**config.mk**
```make
export PLATFORM = ihp-sg13g2
export DESIGN_NAME = mem_writer_flat
export DESIGN_NICKNAME = d
export VERILOG_FILES = /design/src/rtl/mem_writer_if.sv /design/src/rtl/mem_writer.sv /design/src/flat_wrapper.sv
export SDC_FILE = /design/constraint.sdc
export NUM_CORES = 1
export LEC_CHECK = 0
export BUFFER_PORTS_ARGS = -buffer_cell sg13g2_buf_2
export CORE_MARGIN = 25
export CORE_UTILIZATION = 45
export CTS_BUF_LIST = sg13g2_buf_16
export DETAILED_ROUTE_END_ITERATION = 12
export HOLD_SLACK_MARGIN = 0.05
export PLACE_DENSITY_LB_ADDON = 0.3
export SKIP_CTS_REPAIR_TIMING = 1
export SLEW_MARGIN = 20
export SYNTH_ARGS = -nofsm -noshare
export SYNTH_HDL_FRONTEND = slang
export SYNTH_SLANG_ARGS = --single-unit
```
**constraint.sdc**
```tcl
create_clock -name clk_i -period 3.1 [get_ports clk_i]
set_input_delay 0 -clock clk_i [delete_from_list [all_inputs] [get_ports clk_i]]
set_output_delay 0 -clock clk_i [all_outputs]
set_load 0.005 [all_outputs]
```
**src/rtl/mem_writer_if.sv**
```systemverilog
// Bundles the control, byte-stream and memory write-port signals of mem_writer.
// The master side drives requests and stream words; the slave side is the writer itself.
interface mem_writer_if #(
    parameter int ADDR_WIDTH = 16,
    parameter int DATA_WIDTH = 8
);
    logic                  start;
    logic [ADDR_WIDTH-1:0] base_addr;
    logic [ADDR_WIDTH:0]   len;
    logic                  abort;
    logic                  s_valid;
    logic [DATA_WIDTH-1:0] s_data;
    logic                  s_ready;
    logic                  w_en;
    logic [ADDR_WIDTH-1:0] w_addr;
    logic [DATA_WIDTH-1:0] w_data;
    logic                  busy;
    logic                  done;
    logic [ADDR_WIDTH:0]   count;

    modport master (
        output start, base_addr, len, abort, s_valid, s_data,
        input  s_ready, w_en, w_addr, w_data, busy, done, count
    );

    modport slave (
        input  start, base_addr, len, abort, s_valid, s_data,
        output s_ready, w_en, w_addr, w_data, busy, done, count
    );
endinterface

```
**src/rtl/mem_writer.sv**
```systemverilog
// Writes a counted burst of stream words to consecutive memory addresses.
// Every output is a register; a write appears one cycle after its handshake.
module mem_writer #(
    parameter int ADDR_WIDTH = 16,
    parameter int DATA_WIDTH = 8
) (
    input  logic        clk_i,
    input  logic        rst_ni,
    mem_writer_if.slave wr_if
);

    typedef enum logic [1:0] {
        IDLE,
        STREAM,
        DONE
    } state_t;

    localparam logic [ADDR_WIDTH-1:0] ADDR_ONE  = {{(ADDR_WIDTH-1){1'b0}}, 1'b1};
    localparam logic [ADDR_WIDTH:0]   COUNT_ONE = {{ADDR_WIDTH{1'b0}}, 1'b1};

    state_t                state_q, state_d;
    logic [ADDR_WIDTH-1:0] addr_q, addr_d;
    logic [ADDR_WIDTH:0]   len_q, len_d;
    logic [ADDR_WIDTH:0]   count_q, count_d;
    logic                  s_ready_q, s_ready_d;
    logic                  w_en_q, w_en_d;
    logic [ADDR_WIDTH-1:0] w_addr_q, w_addr_d;
    logic [DATA_WIDTH-1:0] w_data_q, w_data_d;
    logic                  busy_q, busy_d;
    logic                  done_q, done_d;
    logic                  handshake;
    logic [ADDR_WIDTH:0]   count_inc;

    assign handshake = wr_if.s_valid && s_ready_q;
    assign count_inc = count_q + COUNT_ONE;

    always_ff @(posedge clk_i) begin
        if (!rst_ni) begin
            state_q   <= IDLE;
            addr_q    <= '0;
            len_q     <= '0;
            count_q   <= '0;
            s_ready_q <= 1'b0;
            w_en_q    <= 1'b0;
            w_addr_q  <= '0;
            w_data_q  <= '0;
            busy_q    <= 1'b0;
            done_q    <= 1'b0;
        end else begin
            state_q   <= state_d;
            addr_q    <= addr_d;
            len_q     <= len_d;
            count_q   <= count_d;
            s_ready_q <= s_ready_d;
            w_en_q    <= w_en_d;
            w_addr_q  <= w_addr_d;
            w_data_q  <= w_data_d;
            busy_q    <= busy_d;
            done_q    <= done_d;
        end
    end

    // Output registers are loaded from next-state values so they line up with state_q.
    always_comb begin
        state_d   = state_q;
        addr_d    = addr_q;
        len_d     = len_q;
        count_d   = count_q;
        s_ready_d = 1'b0;
        w_en_d    = 1'b0;
        w_addr_d  = w_addr_q;
        w_data_d  = w_data_q;
        done_d    = 1'b0;

        unique case (state_q)
            IDLE: begin
                if (wr_if.start && !wr_if.abort) begin
                    addr_d  = wr_if.base_addr;
                    len_d   = wr_if.len;
                    count_d = '0;
                    if (wr_if.len != '0) begin
                        state_d   = STREAM;
                        s_ready_d = 1'b1;
                    end else begin
                        state_d = DONE;
                        done_d  = 1'b1;
                    end
                end
            end
            STREAM: begin
                s_ready_d = 1'b1;
                if (handshake) begin
                    w_en_d   = 1'b1;
                    w_addr_d = addr_q;
                    w_data_d = wr_if.s_data;
                    addr_d   = addr_q + ADDR_ONE;
                    count_d  = count_inc;
                    if (count_inc == len_q) begin
                        state_d   = DONE;
                        s_ready_d = 1'b0;
                        done_d    = 1'b1;
                    end
                end
                // A same-cycle word is still written; abort only cancels what follows.
                if (wr_if.abort) begin
                    state_d   = IDLE;
                    s_ready_d = 1'b0;
                    done_d    = 1'b0;
                end
            end
            DONE: begin
                state_d = IDLE;
            end
            default: begin
                state_d = IDLE;
            end
        endcase

        busy_d = (state_d != IDLE);
    end

    assign wr_if.s_ready = s_ready_q;
    assign wr_if.w_en    = w_en_q;
    assign wr_if.w_addr  = w_addr_q;
    assign wr_if.w_data  = w_data_q;
    assign wr_if.busy    = busy_q;
    assign wr_if.done    = done_q;
    assign wr_if.count   = count_q;

endmodule

```
**src/flat_wrapper.sv**
```systemverilog
// flat-port wrapper written by rule: the top's interface ports become plain ports
module mem_writer_flat 
#(
    parameter int ADDR_WIDTH = 16,
    parameter int DATA_WIDTH = 8
)
  (clk_i, rst_ni, wr_if_start, wr_if_base_addr, wr_if_len, wr_if_abort, wr_if_s_valid, wr_if_s_data, wr_if_s_ready, wr_if_w_en, wr_if_w_addr, wr_if_w_data, wr_if_busy, wr_if_done, wr_if_count);
  mem_writer_if #(.ADDR_WIDTH(ADDR_WIDTH), .DATA_WIDTH(DATA_WIDTH)) wr_if_i ();
  input  logic clk_i;
  input  logic rst_ni;
  input wire logic [$bits(wr_if_i.start)-1:0] wr_if_start;
  input wire logic [$bits(wr_if_i.base_addr)-1:0] wr_if_base_addr;
  input wire logic [$bits(wr_if_i.len)-1:0] wr_if_len;
  input wire logic [$bits(wr_if_i.abort)-1:0] wr_if_abort;
  input wire logic [$bits(wr_if_i.s_valid)-1:0] wr_if_s_valid;
  input wire logic [$bits(wr_if_i.s_data)-1:0] wr_if_s_data;
  output wire logic [$bits(wr_if_i.s_ready)-1:0] wr_if_s_ready;
  output wire logic [$bits(wr_if_i.w_en)-1:0] wr_if_w_en;
  output wire logic [$bits(wr_if_i.w_addr)-1:0] wr_if_w_addr;
  output wire logic [$bits(wr_if_i.w_data)-1:0] wr_if_w_data;
  output wire logic [$bits(wr_if_i.busy)-1:0] wr_if_busy;
  output wire logic [$bits(wr_if_i.done)-1:0] wr_if_done;
  output wire logic [$bits(wr_if_i.count)-1:0] wr_if_count;
  assign wr_if_i.start = wr_if_start;
  assign wr_if_i.base_addr = wr_if_base_addr;
  assign wr_if_i.len = wr_if_len;
  assign wr_if_i.abort = wr_if_abort;
  assign wr_if_i.s_valid = wr_if_s_valid;
  assign wr_if_i.s_data = wr_if_s_data;
  assign wr_if_s_ready = wr_if_i.s_ready;
  assign wr_if_w_en = wr_if_i.w_en;
  assign wr_if_w_addr = wr_if_i.w_addr;
  assign wr_if_w_data = wr_if_i.w_data;
  assign wr_if_busy = wr_if_i.busy;
  assign wr_if_done = wr_if_i.done;
  assign wr_if_count = wr_if_i.count;
  mem_writer #(.ADDR_WIDTH(ADDR_WIDTH), .DATA_WIDTH(DATA_WIDTH)) u_core (.clk_i(clk_i), .rst_ni(rst_ni), .wr_if(wr_if_i));
endmodule
```
==> results of run 1 <==
## final timing paths
path	slack, ns	cells past startpoint	end
max	1.36	6	u_core.wr_if.done$_SDFF_PN0_
min	0.03	4	u_core.wr_if.busy$_SDFF_PN0_
max reg2reg	1.36	6	u_core.wr_if.done$_SDFF_PN0_
min reg2reg	0.29	2	u_core.wr_if.w_addr[8]$_SDFFE_PN0P_
## placed cells by master, fill, tap and decap left out
master,Yosys,routed
nand2_1,107,107
buf_2,0,90
dfrbpq_1,80,80
tiehi,1,80
a21oi_1,68,68
buf_1,37,48
nor2_1,38,38
o21ai_1,37,37
dlygate4sd3_1,0,29
a22oi_1,17,17
buf_16,3,17
nor3_1,15,15
inv_1,14,14
nand4_1,13,13
nor4_1,12,12
nand2b_1,10,10
nand3_1,10,10
nand3b_1,8,8
and3_1,8,8
xnor2_1,8,8
a21o_1,8,8
and4_1,7,7
a221oi_1,7,7
xor2_1,6,6
nor2b_1,6,6
and2_1,6,6
mux2_1,6,6
or2_1,5,5
nor4_2,3,3
or3_1,2,2
and4_2,1,1
or2_2,1,1
mux2_2,1,1
nand2b_2,1,1
## logic make-up (layout without fill, tap and decap cells)
family | after synthesis | in the layout | share of synthesized area
XOR/XNOR | 14 | 14 | 0.0237
other | 1 | 80 | 0.000847
buffers and inverters | 65 | 198 | 0.0864
flip-flops | 80 | 80 | 0.457
AND/OR/NAND/NOR | 253 | 253 | 0.261
multiplexers | 7 | 7 | 0.0150
AO/OA/AOI/OAI | 137 | 137 | 0.156
## where the power goes
part	switching [mW]	total, mW	internal (mW)
logic	0.0816	0.154	0.0719
registers	0.0159	1.45	1.43
clock network	0.328	1.12	0.790
## stage by stage
stage,worst slack (ns),power (mW)
after global placement,1.43,1.58
after detailed placement,1.37,1.59
after CTS,1.34,2.71
after global routing,1.20,2.79
final,1.36,2.72
after floorplan,1.56,1.54
## state kept, by name (all words and copies together) (netlist names)
signal and flops:
u_core.wr_if.count 17, u_core.wr_if.w_addr 16, u_core.wr_if.s_ready 1, u_core.wr_if.w_data 8
u_core.wr_if.w_en 1, u_core.addr_q 16, u_core.len_q 17, u_core.state_q 2
u_core.wr_if.busy 1, u_core.wr_if.done 1
## critical path: cells and delay by family, from the launching register on
kind | cells | cell delay (ns)
AND/OR/NAND/NOR | 3 | 0.79
AO/OA/AOI/OAI | 2 | 0.33
flip-flops | 1 | 0.27
multiplexers | 1 | 0.23
## final cells by class
class | count | area [µm²]
fill | 1023 | 7790
sequential | 80 | 3920
multi-input combinational | 411 | 3910
timing repair buffer | 167 | 1640
clock buffer | 17 | 771
tie | 80 | 581
inverter | 14 | 76.2
## metal layers
layer / global-route usage / wire length (µm) / up-vias
Metal1: - / - / 2334
Metal2: 0.177 / 10200 / 2005
Metal3: 0.112 / 8030 / 82
Metal4: 0 / 420 / 0
Metal5: 0 / 0 / -
==> flow_metrics.py, run 1 <==
metrics = {
    "status": {
        "outcome": "finished, violations left",
        "violations": "max-fanout violations",
    },
    "power": {
        "ir_worst_vdd_mv": 3.15,
        "leakagePower_nw": 547,
        "powerDensity_nw_per_um2": 250,
    },
    "placement": {
        "hpwl_um": 14900,
        "place_area_um2": 9650,
        "gp_congestion": 0.491,
        "io_buffers": 90,
        "dp.cells": 723,
    },
    "cells_and_area": {
        "diodes": 0,
        "drive_gt1_frac": 0.148,
        "area_growth_pct": 27.0,
        "final_util": 0.583,
        "design_area_um2": 10900,
        "final_cells": 769,
        "nNetsFinal": 817,
    },
    "drt": {
        "drc": 0,
        "drtAntennaViolNets": 0,
        "firstDrtPassIters": 4,
        "num_vias": 4421,
        "wirelength_um": 18700,
        "avgRoutedWirePerCell_um": 24.3,
        "drt-vias-per-instance": 5.75,
        "drt_iter0_markers": 243,
    },
    "logic_synthesis": {
        "synth_most_common_cell": "nand2_1",
        "yosysTopAreaCellShare": 0.457,
        "yosysUniqueCellTypes": 33,
        "synth_top_area_cell": "dfrbpq_1",
        "netlist_top_cells_count": "107 x nand2_1, 80 x dfrbpq_1, 68 x a21oi_1",
        "netlist_top_cells_area": "dfrbpq_1 46%, nand2_1 9.1%, a21oi_1 7.2%",
        "synth_area_per_cell_um2": 15.4,
        "ys.flop_type": "dfrbpq_1",
        "syn_area_um2": 8570,
        "yosysSeqAreaShare": 0.457,
        "yosys_warnings": 1,
        "ys_seq_elements": 80,
        "synthCells": 557,
    },
    "sta": {
        "worst_hold_slack_ns": 0.0304,
        "slew_headroom": 0.813,
        "finClkSkew_ns": 0.00583,
        "drv_fanout": 1,
        "hold_viol": 0,
        "rsz0062_at_grt": "no",
        "fin_crit_sh": 0.562,
        "slew_viol_final": 0,
        "finalSetupViolations": 0,
        "setup_tns_ns": 0,
        "timing.fmax_mhz": 574,
        "worstMarginPinSlew_ns": 0.468,
        "finalCriticalPeriod_ns": 1.74,
    },
    "global_route": {
        "grt_pass1_vias": 4355,
        "antenna_found_initial": 0,
        "grt_max_degree": 17,
        "grt_usage": 0.0703,
        "grt_pass1_wl_um": 28800,
        "grt_overflow": 0,
    },
    "setup_path": {
        "crit_required_ns": 3.19,
        "slowest_delay_ns": 0.34,
        "start_kind": "register",
        "path_cells": "nand4_1 > nor4_2 > mux2_1 > a221oi_1 > and4_1 > a21o_1",
        "slowest_stage": "nor4_2",
        "end_kind": "register",
        "worst-endpoint-arrival_ns": 1.83,
        "r2r_start": "u_core.wr_if.count[6]$_SDFFE_PN0P_",
        "crit_start": "u_core.wr_if.count[6]$_SDFFE_PN0P_",
        "worstSetupPathType": "register to register",
        "crit_fanout": 8,
    },
    "clock_tree": {
        "cts_root_buf": "buf_16",
        "cts_buffers": 17,
        "insertion_delay_ns": 0.21,
        "clk_pin_slew_ns": 0.02,
        "cts_tree": "built",
        "clock-sinks": 80,
        "cts_htree_levels": 4,
        "cts_max_path_buffers": 2,
    },
    "floorplan": {
        "dieArea_um2": 35400,
        "start_util": 0.459,
        "dieWidth_um": 188,
        "tapCellCount": 0,
        "die_y_um": 188,
        "io-pin-count": 91,
        "rows": 36,
        "core_um2": 18700,
    },
    "worst_hold_path": {
        "hp-start": "wr_if_abort",
        "min_path_type": "primary input to register",
    },
    "flow_run": {
        "cap_viol_max_count": 0,
    },
}
(Power assumes the default switching activity.)
==> run 2, diff against run 1 <==
Clock period 3.1 ns to 1.6 ns, I/O delays scaled along.
==> flow_metrics.py, run 2 (synthesis results as in run 1) <==
metrics = {
    "status": {
        "outcome": "finished, violations left",
        "violations": "max-fanout violations",
    },
    "sta": {
        "slew_viol_final": 0,
        "setup_tns_ns": 0,
        "timing.fmax_mhz": 668,
        "slew_headroom": 0.848,
        "finalCriticalPeriod_ns": 1.50,
        "worstMarginPinSlew_ns": 0.382,
        "setup_slack_ns": 0.102,
        "finClkSkew_ns": 0.00654,
        "hold_viol": 0,
        "fin_crit_sh": 0.936,
        "finalSetupViolations": 0,
        "drv_fanout": 1,
    },
    "cells_and_area": {
        "fillers": 1026,
        "nNetsFinal": 850,
        "diodes": 0,
        "area_growth_pct": 30.3,
        "seqCellArea_um2": 3930,
        "layout_commonest_cell": "nand2_1",
        "final_cells": 802,
        "final_util": 0.598,
        "multi_input_area_um2": 3910,
        "drive_gt1_frac": 0.155,
        "final_cell_mix": "107 x nand2_1, 91 x buf_2, 80 x tiehi, 77 x buf_1, 73 x dfrbpq_1",
    },
    "setup_path": {
        "worstSetupPathType": "register to register",
        "slowest_delay_ns": 0.22,
        "worst-endpoint-arrival_ns": 1.59,
        "end_kind": "register",
        "crit_required_ns": 1.69,
        "start_kind": "register",
        "path_cells": "nand4_1 > nor4_2 > mux2_1 > a221oi_1 > and4_1 > a21o_1",
        "slowest_stage": "nor4_2",
        "critPathTopFamily": "simple AND/OR/NAND/NOR gates",
        "crit_fanout": 5,
        "critPathBufInv": 0,
    },
    "global_route": {
        "grt_overflow": 0,
        "grt_max_degree": 17,
        "grt_usage": 0.0730,
        "grt_pass1_vias": 4457,
        "grt_pass1_wl_um": 29900,
        "antenna_found_initial": 0,
    },
    "floorplan": {
        "dieArea_um2": 35400,
        "tapCellCount": 0,
        "core_um2": 18700,
        "die_y_um": 188,
        "rows": 36,
        "dieWidth_um": 188,
        "io-pin-count": 91,
        "start_util": 0.459,
    },
    "placement": {
        "gp_congestion": 0.492,
        "dp_slack_ns": 0.0893,
        "io_buffers": 90,
        "hpwl_um": 15400,
        "dp.cells": 749,
    },
    "drt": {
        "avgRoutedWirePerCell_um": 24.3,
        "wirelength_um": 19500,
        "drtAntennaViolNets": 0,
        "firstDrtPassIters": 4,
        "drt-vias-per-instance": 5.68,
        "drc": 0,
        "num_vias": 4553,
        "drt_iter0_markers": 263,
    },
    "clock_tree": {
        "clk_pin_slew_ns": 0.02,
        "clock-sinks": 80,
        "insertion_delay_ns": 0.22,
        "cts_root_buf": "buf_16",
        "cts_max_path_buffers": 2,
        "cts_buffers": 17,
        "cts_htree_levels": 4,
        "cts_tree": "built",
    },
    "flow_run": {
        "cap_viol_max_count": 0,
    },
    "worst_hold_path": {
        "min_path_type": "primary input to register",
    },
    "power": {
        "leakagePower_nw": 530,
        "power.total_mw": 5.28,
        "ir_worst_vdd_mv": 16.2,
        "powerDensity_nw_per_um2": 473,
    },
}
-- run 2: worst paths after layout --
check	startpoint	endpoint	slack [ns]	cells after the start
setup / recovery	u_core.wr_if.count[0]$_SDFFE_PN0P_	u_core.state_q[1]$_SDFF_PN0_	0.10	6
hold / removal	wr_if_abort	u_core.wr_if.busy$_SDFF_PN0_	0.04	4
setup reg to reg	u_core.wr_if.count[0]$_SDFFE_PN0P_	u_core.state_q[1]$_SDFF_PN0_	0.10	6
hold reg to reg	u_core.wr_if.w_addr[4]$_SDFFE_PN0P_	u_core.wr_if.w_addr[4]$_SDFFE_PN0P_	0.29	2
-- run 2: where the power goes --
part	internal, mW	switching (mW)
combinational	0.145	0.162
sequential	2.77	0.0323
clock	1.53	0.638
total	4.45	0.833
-- run 2: tightest hold or removal path, delay by kind of cell --
| kind | cells | cell delay, ns |
|---|---|---|
| AND/OR/NAND/NOR | 3 | 0.16 |
| buffers and inverters | 1 | 0.06 |
-- run 2: cell type report --
cell class	count	share of cell area
sequential	80	0.352
inverter	14	0.00682
tie	80	0.0520
clock buffer	17	0.0690
timing repair buffer	200	0.170
multi-input combinational	411	0.350
-- run 2: metal layers --
metal,wire [µm],share of wire,vias up,global-route usage
Metal5,0,0,-,0
Metal4,606,0.031,0,0
Metal3,8460,0.43,110,0.115
Metal2,10400,0.53,2034,0.185
Metal1,-,-,2409,-
-- run 2: through the flow --
step	hold WS [ns]	instance area [µm²]
floorplan	0.106	9150
global placement	0.172	9840
detailed placement	0.182	9840
CTS	-0.0571	10600
global route	0.0569	11200
finish	0.0422	11200
==> run 3, diff against run 2 <==
Settings changed: CORE_UTILIZATION 45 to 51.
==> flow_metrics.py, run 3 (synthesis results as in run 1) <==
metrics = {
    "status": {
        "outcome": "finished, violations left",
        "violations": "max-fanout violations",
    },
    "setup_path": {
        "crit_path_frequent_cell": "buf_1",
        "crit_required_ns": 1.68,
        "crit_fanout": 6,
        "slowest_stage": "dfrbpq_1",
        "rrSetupSlack_ns": 0.07,
        "path_cells": "nand4_1 > buf_1 > buf_1 > nor4_2 > mux2_2 > nand2b_2 > and4_1 > a21o_1",
        "rr_worst_depth": 8,
        "worst-endpoint-arrival_ns": 1.62,
        "start_kind": "register",
        "reg2reg_to": "u_core.state_q[1]$_SDFF_PN0_",
        "end_kind": "register",
        "worstSetupPathType": "register to register",
        "slowest_delay_ns": 0.24,
        "r2r_start": "u_core.wr_if.count[1]$_SDFFE_PN0P_",
    },
    "global_route": {
        "antenna_found_initial": 0,
        "grt_usage": 0.0801,
        "grt_pass1_vias": 4455,
        "grt_pass1_wl_um": 29200,
        "grt_overflow": 0,
        "grt_max_degree": 17,
    },
    "sta": {
        "slew_headroom": 0.868,
        "setup_tns_ns": 0,
        "slew_viol_final": 0,
        "fin_crit_sh": 0.958,
        "finalSetupViolations": 0,
        "timing.fmax_mhz": 653,
        "finalCriticalPeriod_ns": 1.53,
        "hold_viol": 0,
        "drv_fanout": 1,
        "finClkSkew_ns": 0.0213,
        "worstMarginPinSlew_ns": 0.330,
    },
    "power": {
        "powerDensity_nw_per_um2": 476,
        "ir_worst_vdd_mv": 15.8,
        "pwr-share-clk": 0.411,
        "seqPwrFrac": 0.530,
        "switchingPower_mw": 0.843,
        "combPwrFrac": 0.058,
        "p_sw_frac": 0.159,
        "p_int_mw": 4.45,
        "leakagePower_nw": 380,
    },
    "cells_and_area": {
        "diodes": 0,
        "drive_gt1_frac": 0.153,
        "area_growth_pct": 29.7,
        "nNetsFinal": 844,
        "final_cell_mix": "107 x nand2_1, 93 x buf_2, 80 x tiehi, 77 x dfrbpq_1, 69 x buf_1",
        "final_util": 0.691,
        "layout_commonest_cell": "nand2_1",
    },
    "floorplan": {
        "io-pin-count": 91,
        "tapCellCount": 0,
        "rows": 33,
        "core_um2": 16100,
        "die_y_um": 180,
        "start_util": 0.532,
        "dieArea_um2": 32300,
        "dieWidth_um": 180,
    },
    "clock_tree": {
        "cts_root_buf": "buf_16",
        "clock-sinks": 80,
        "cts_tree": "built",
        "cts_htree_levels": 4,
        "cts_max_path_buffers": 2,
        "insertion_delay_ns": 0.22,
        "clk_pin_slew_ns": 0.02,
        "cts_buffers": 17,
    },
    "flow_run": {
        "cap_viol_max_count": 0,
    },
    "drt": {
        "firstDrtPassIters": 4,
        "drc": 0,
        "drtAntennaViolNets": 0,
        "drt-vias-per-instance": 5.79,
        "avgRoutedWirePerCell_um": 24.7,
        "drt_iter0_markers": 308,
        "wirelength_um": 19700,
        "num_vias": 4605,
    },
    "worst_hold_path": {
        "min_path_type": "primary input to register",
        "hp-start": "wr_if_base_addr[0]",
        "min_to": "u_core.addr_q[0]$_SDFFE_PN0P_",
        "holdPathStages": 3,
    },
    "placement": {
        "hpwl_um": 15200,
        "io_buffers": 90,
        "gp_congestion": 0.518,
    },
}
run 3: power by group through the flow:
stage / Clock, mW / Combinational [mW] / Sequential [mW]
after CTS: 2.21 / 0.256 / 2.80
after global routing: 2.29 / 0.342 / 2.81
after floorplan: 0 / 0.170 / 2.81
after detailed placement: 0 / 0.254 / 2.83
after global placement: 0 / 0.247 / 2.82
final: 2.18 / 0.309 / 2.81
run 3: worst max-delay path: cells and delay by family, from the launching register on:
family	cells	cell delay [ns]
and+or+nand+nor	4	0.63
DFF	1	0.24
AOI/OAI and AO/OA	1	0.11
muxes	1	0.23
buffers and inverters	2	0.20
run 3: layer usage:
metal | vias to the layer above | wire length, µm | global-route usage | part of all wire
Metal3 | 145 | 8620 | 0.129 | 0.44
Metal2 | 2075 | 10200 | 0.198 | 0.52
Metal5 | - | 11 | 0 | 0.00056
Metal4 | 2 | 873 | 0.00170 | 0.044
Metal1 | 2383 | - | - | -
run 3: worst max-delay path by stage:
| stage | startpoint | to | slack, ns | cells after the start |
|---|---|---|---|---|
| 6_report | u_core.wr_if.count[1]$_SDFFE_PN0P_ | u_core.state_q[1]$_SDFF_PN0_ | 0.07 | 8 |
| 5_1_grt | u_core.wr_if.count[1]$_SDFFE_PN0P_ | u_core.state_q[1]$_SDFF_PN0_ | -0.02 | 8 |
| 4_1_cts | u_core.wr_if.count[5]$_SDFFE_PN0P_ | u_core.state_q[1]$_SDFF_PN0_ | 0.06 | 6 |
| 3_5_place_dp | u_core.wr_if.count[5]$_SDFFE_PN0P_ | u_core.state_q[1]$_SDFF_PN0_ | 0.09 | 6 |
| 3_3_place_gp | u_core.wr_if.count[1]$_SDFFE_PN0P_ | u_core.wr_if.done$_SDFF_PN0_ | 0.11 | 6 |
| 2_1_floorplan | u_core.wr_if.count[7]$_SDFFE_PN0P_ | u_core.state_q[1]$_SDFF_PN0_ | 0.06 | 7 |
run 3: final cells by class:
class	instances	area (µm²)
fill	785	4980
sequential	80	3920
multi-input combinational	411	3910
timing repair buffer	194	1860
clock buffer	17	771
tie	80	581
inverter	14	76.2
run 3: stage by stage:
step	power [mW]	area, µm²	instances	hold slack, ns	setup WS (ns)
after global routing	5.44	11100	796	0.0516	-0.0217
after global placement	3.07	9820	745	0.171	0.110
after CTS	5.27	10600	762	-0.0588	0.0625
final	5.29	11100	796	0.0419	0.0677
after detailed placement	3.08	9820	745	0.177	0.0889
after floorplan	2.98	9150	636	0.106	0.0569
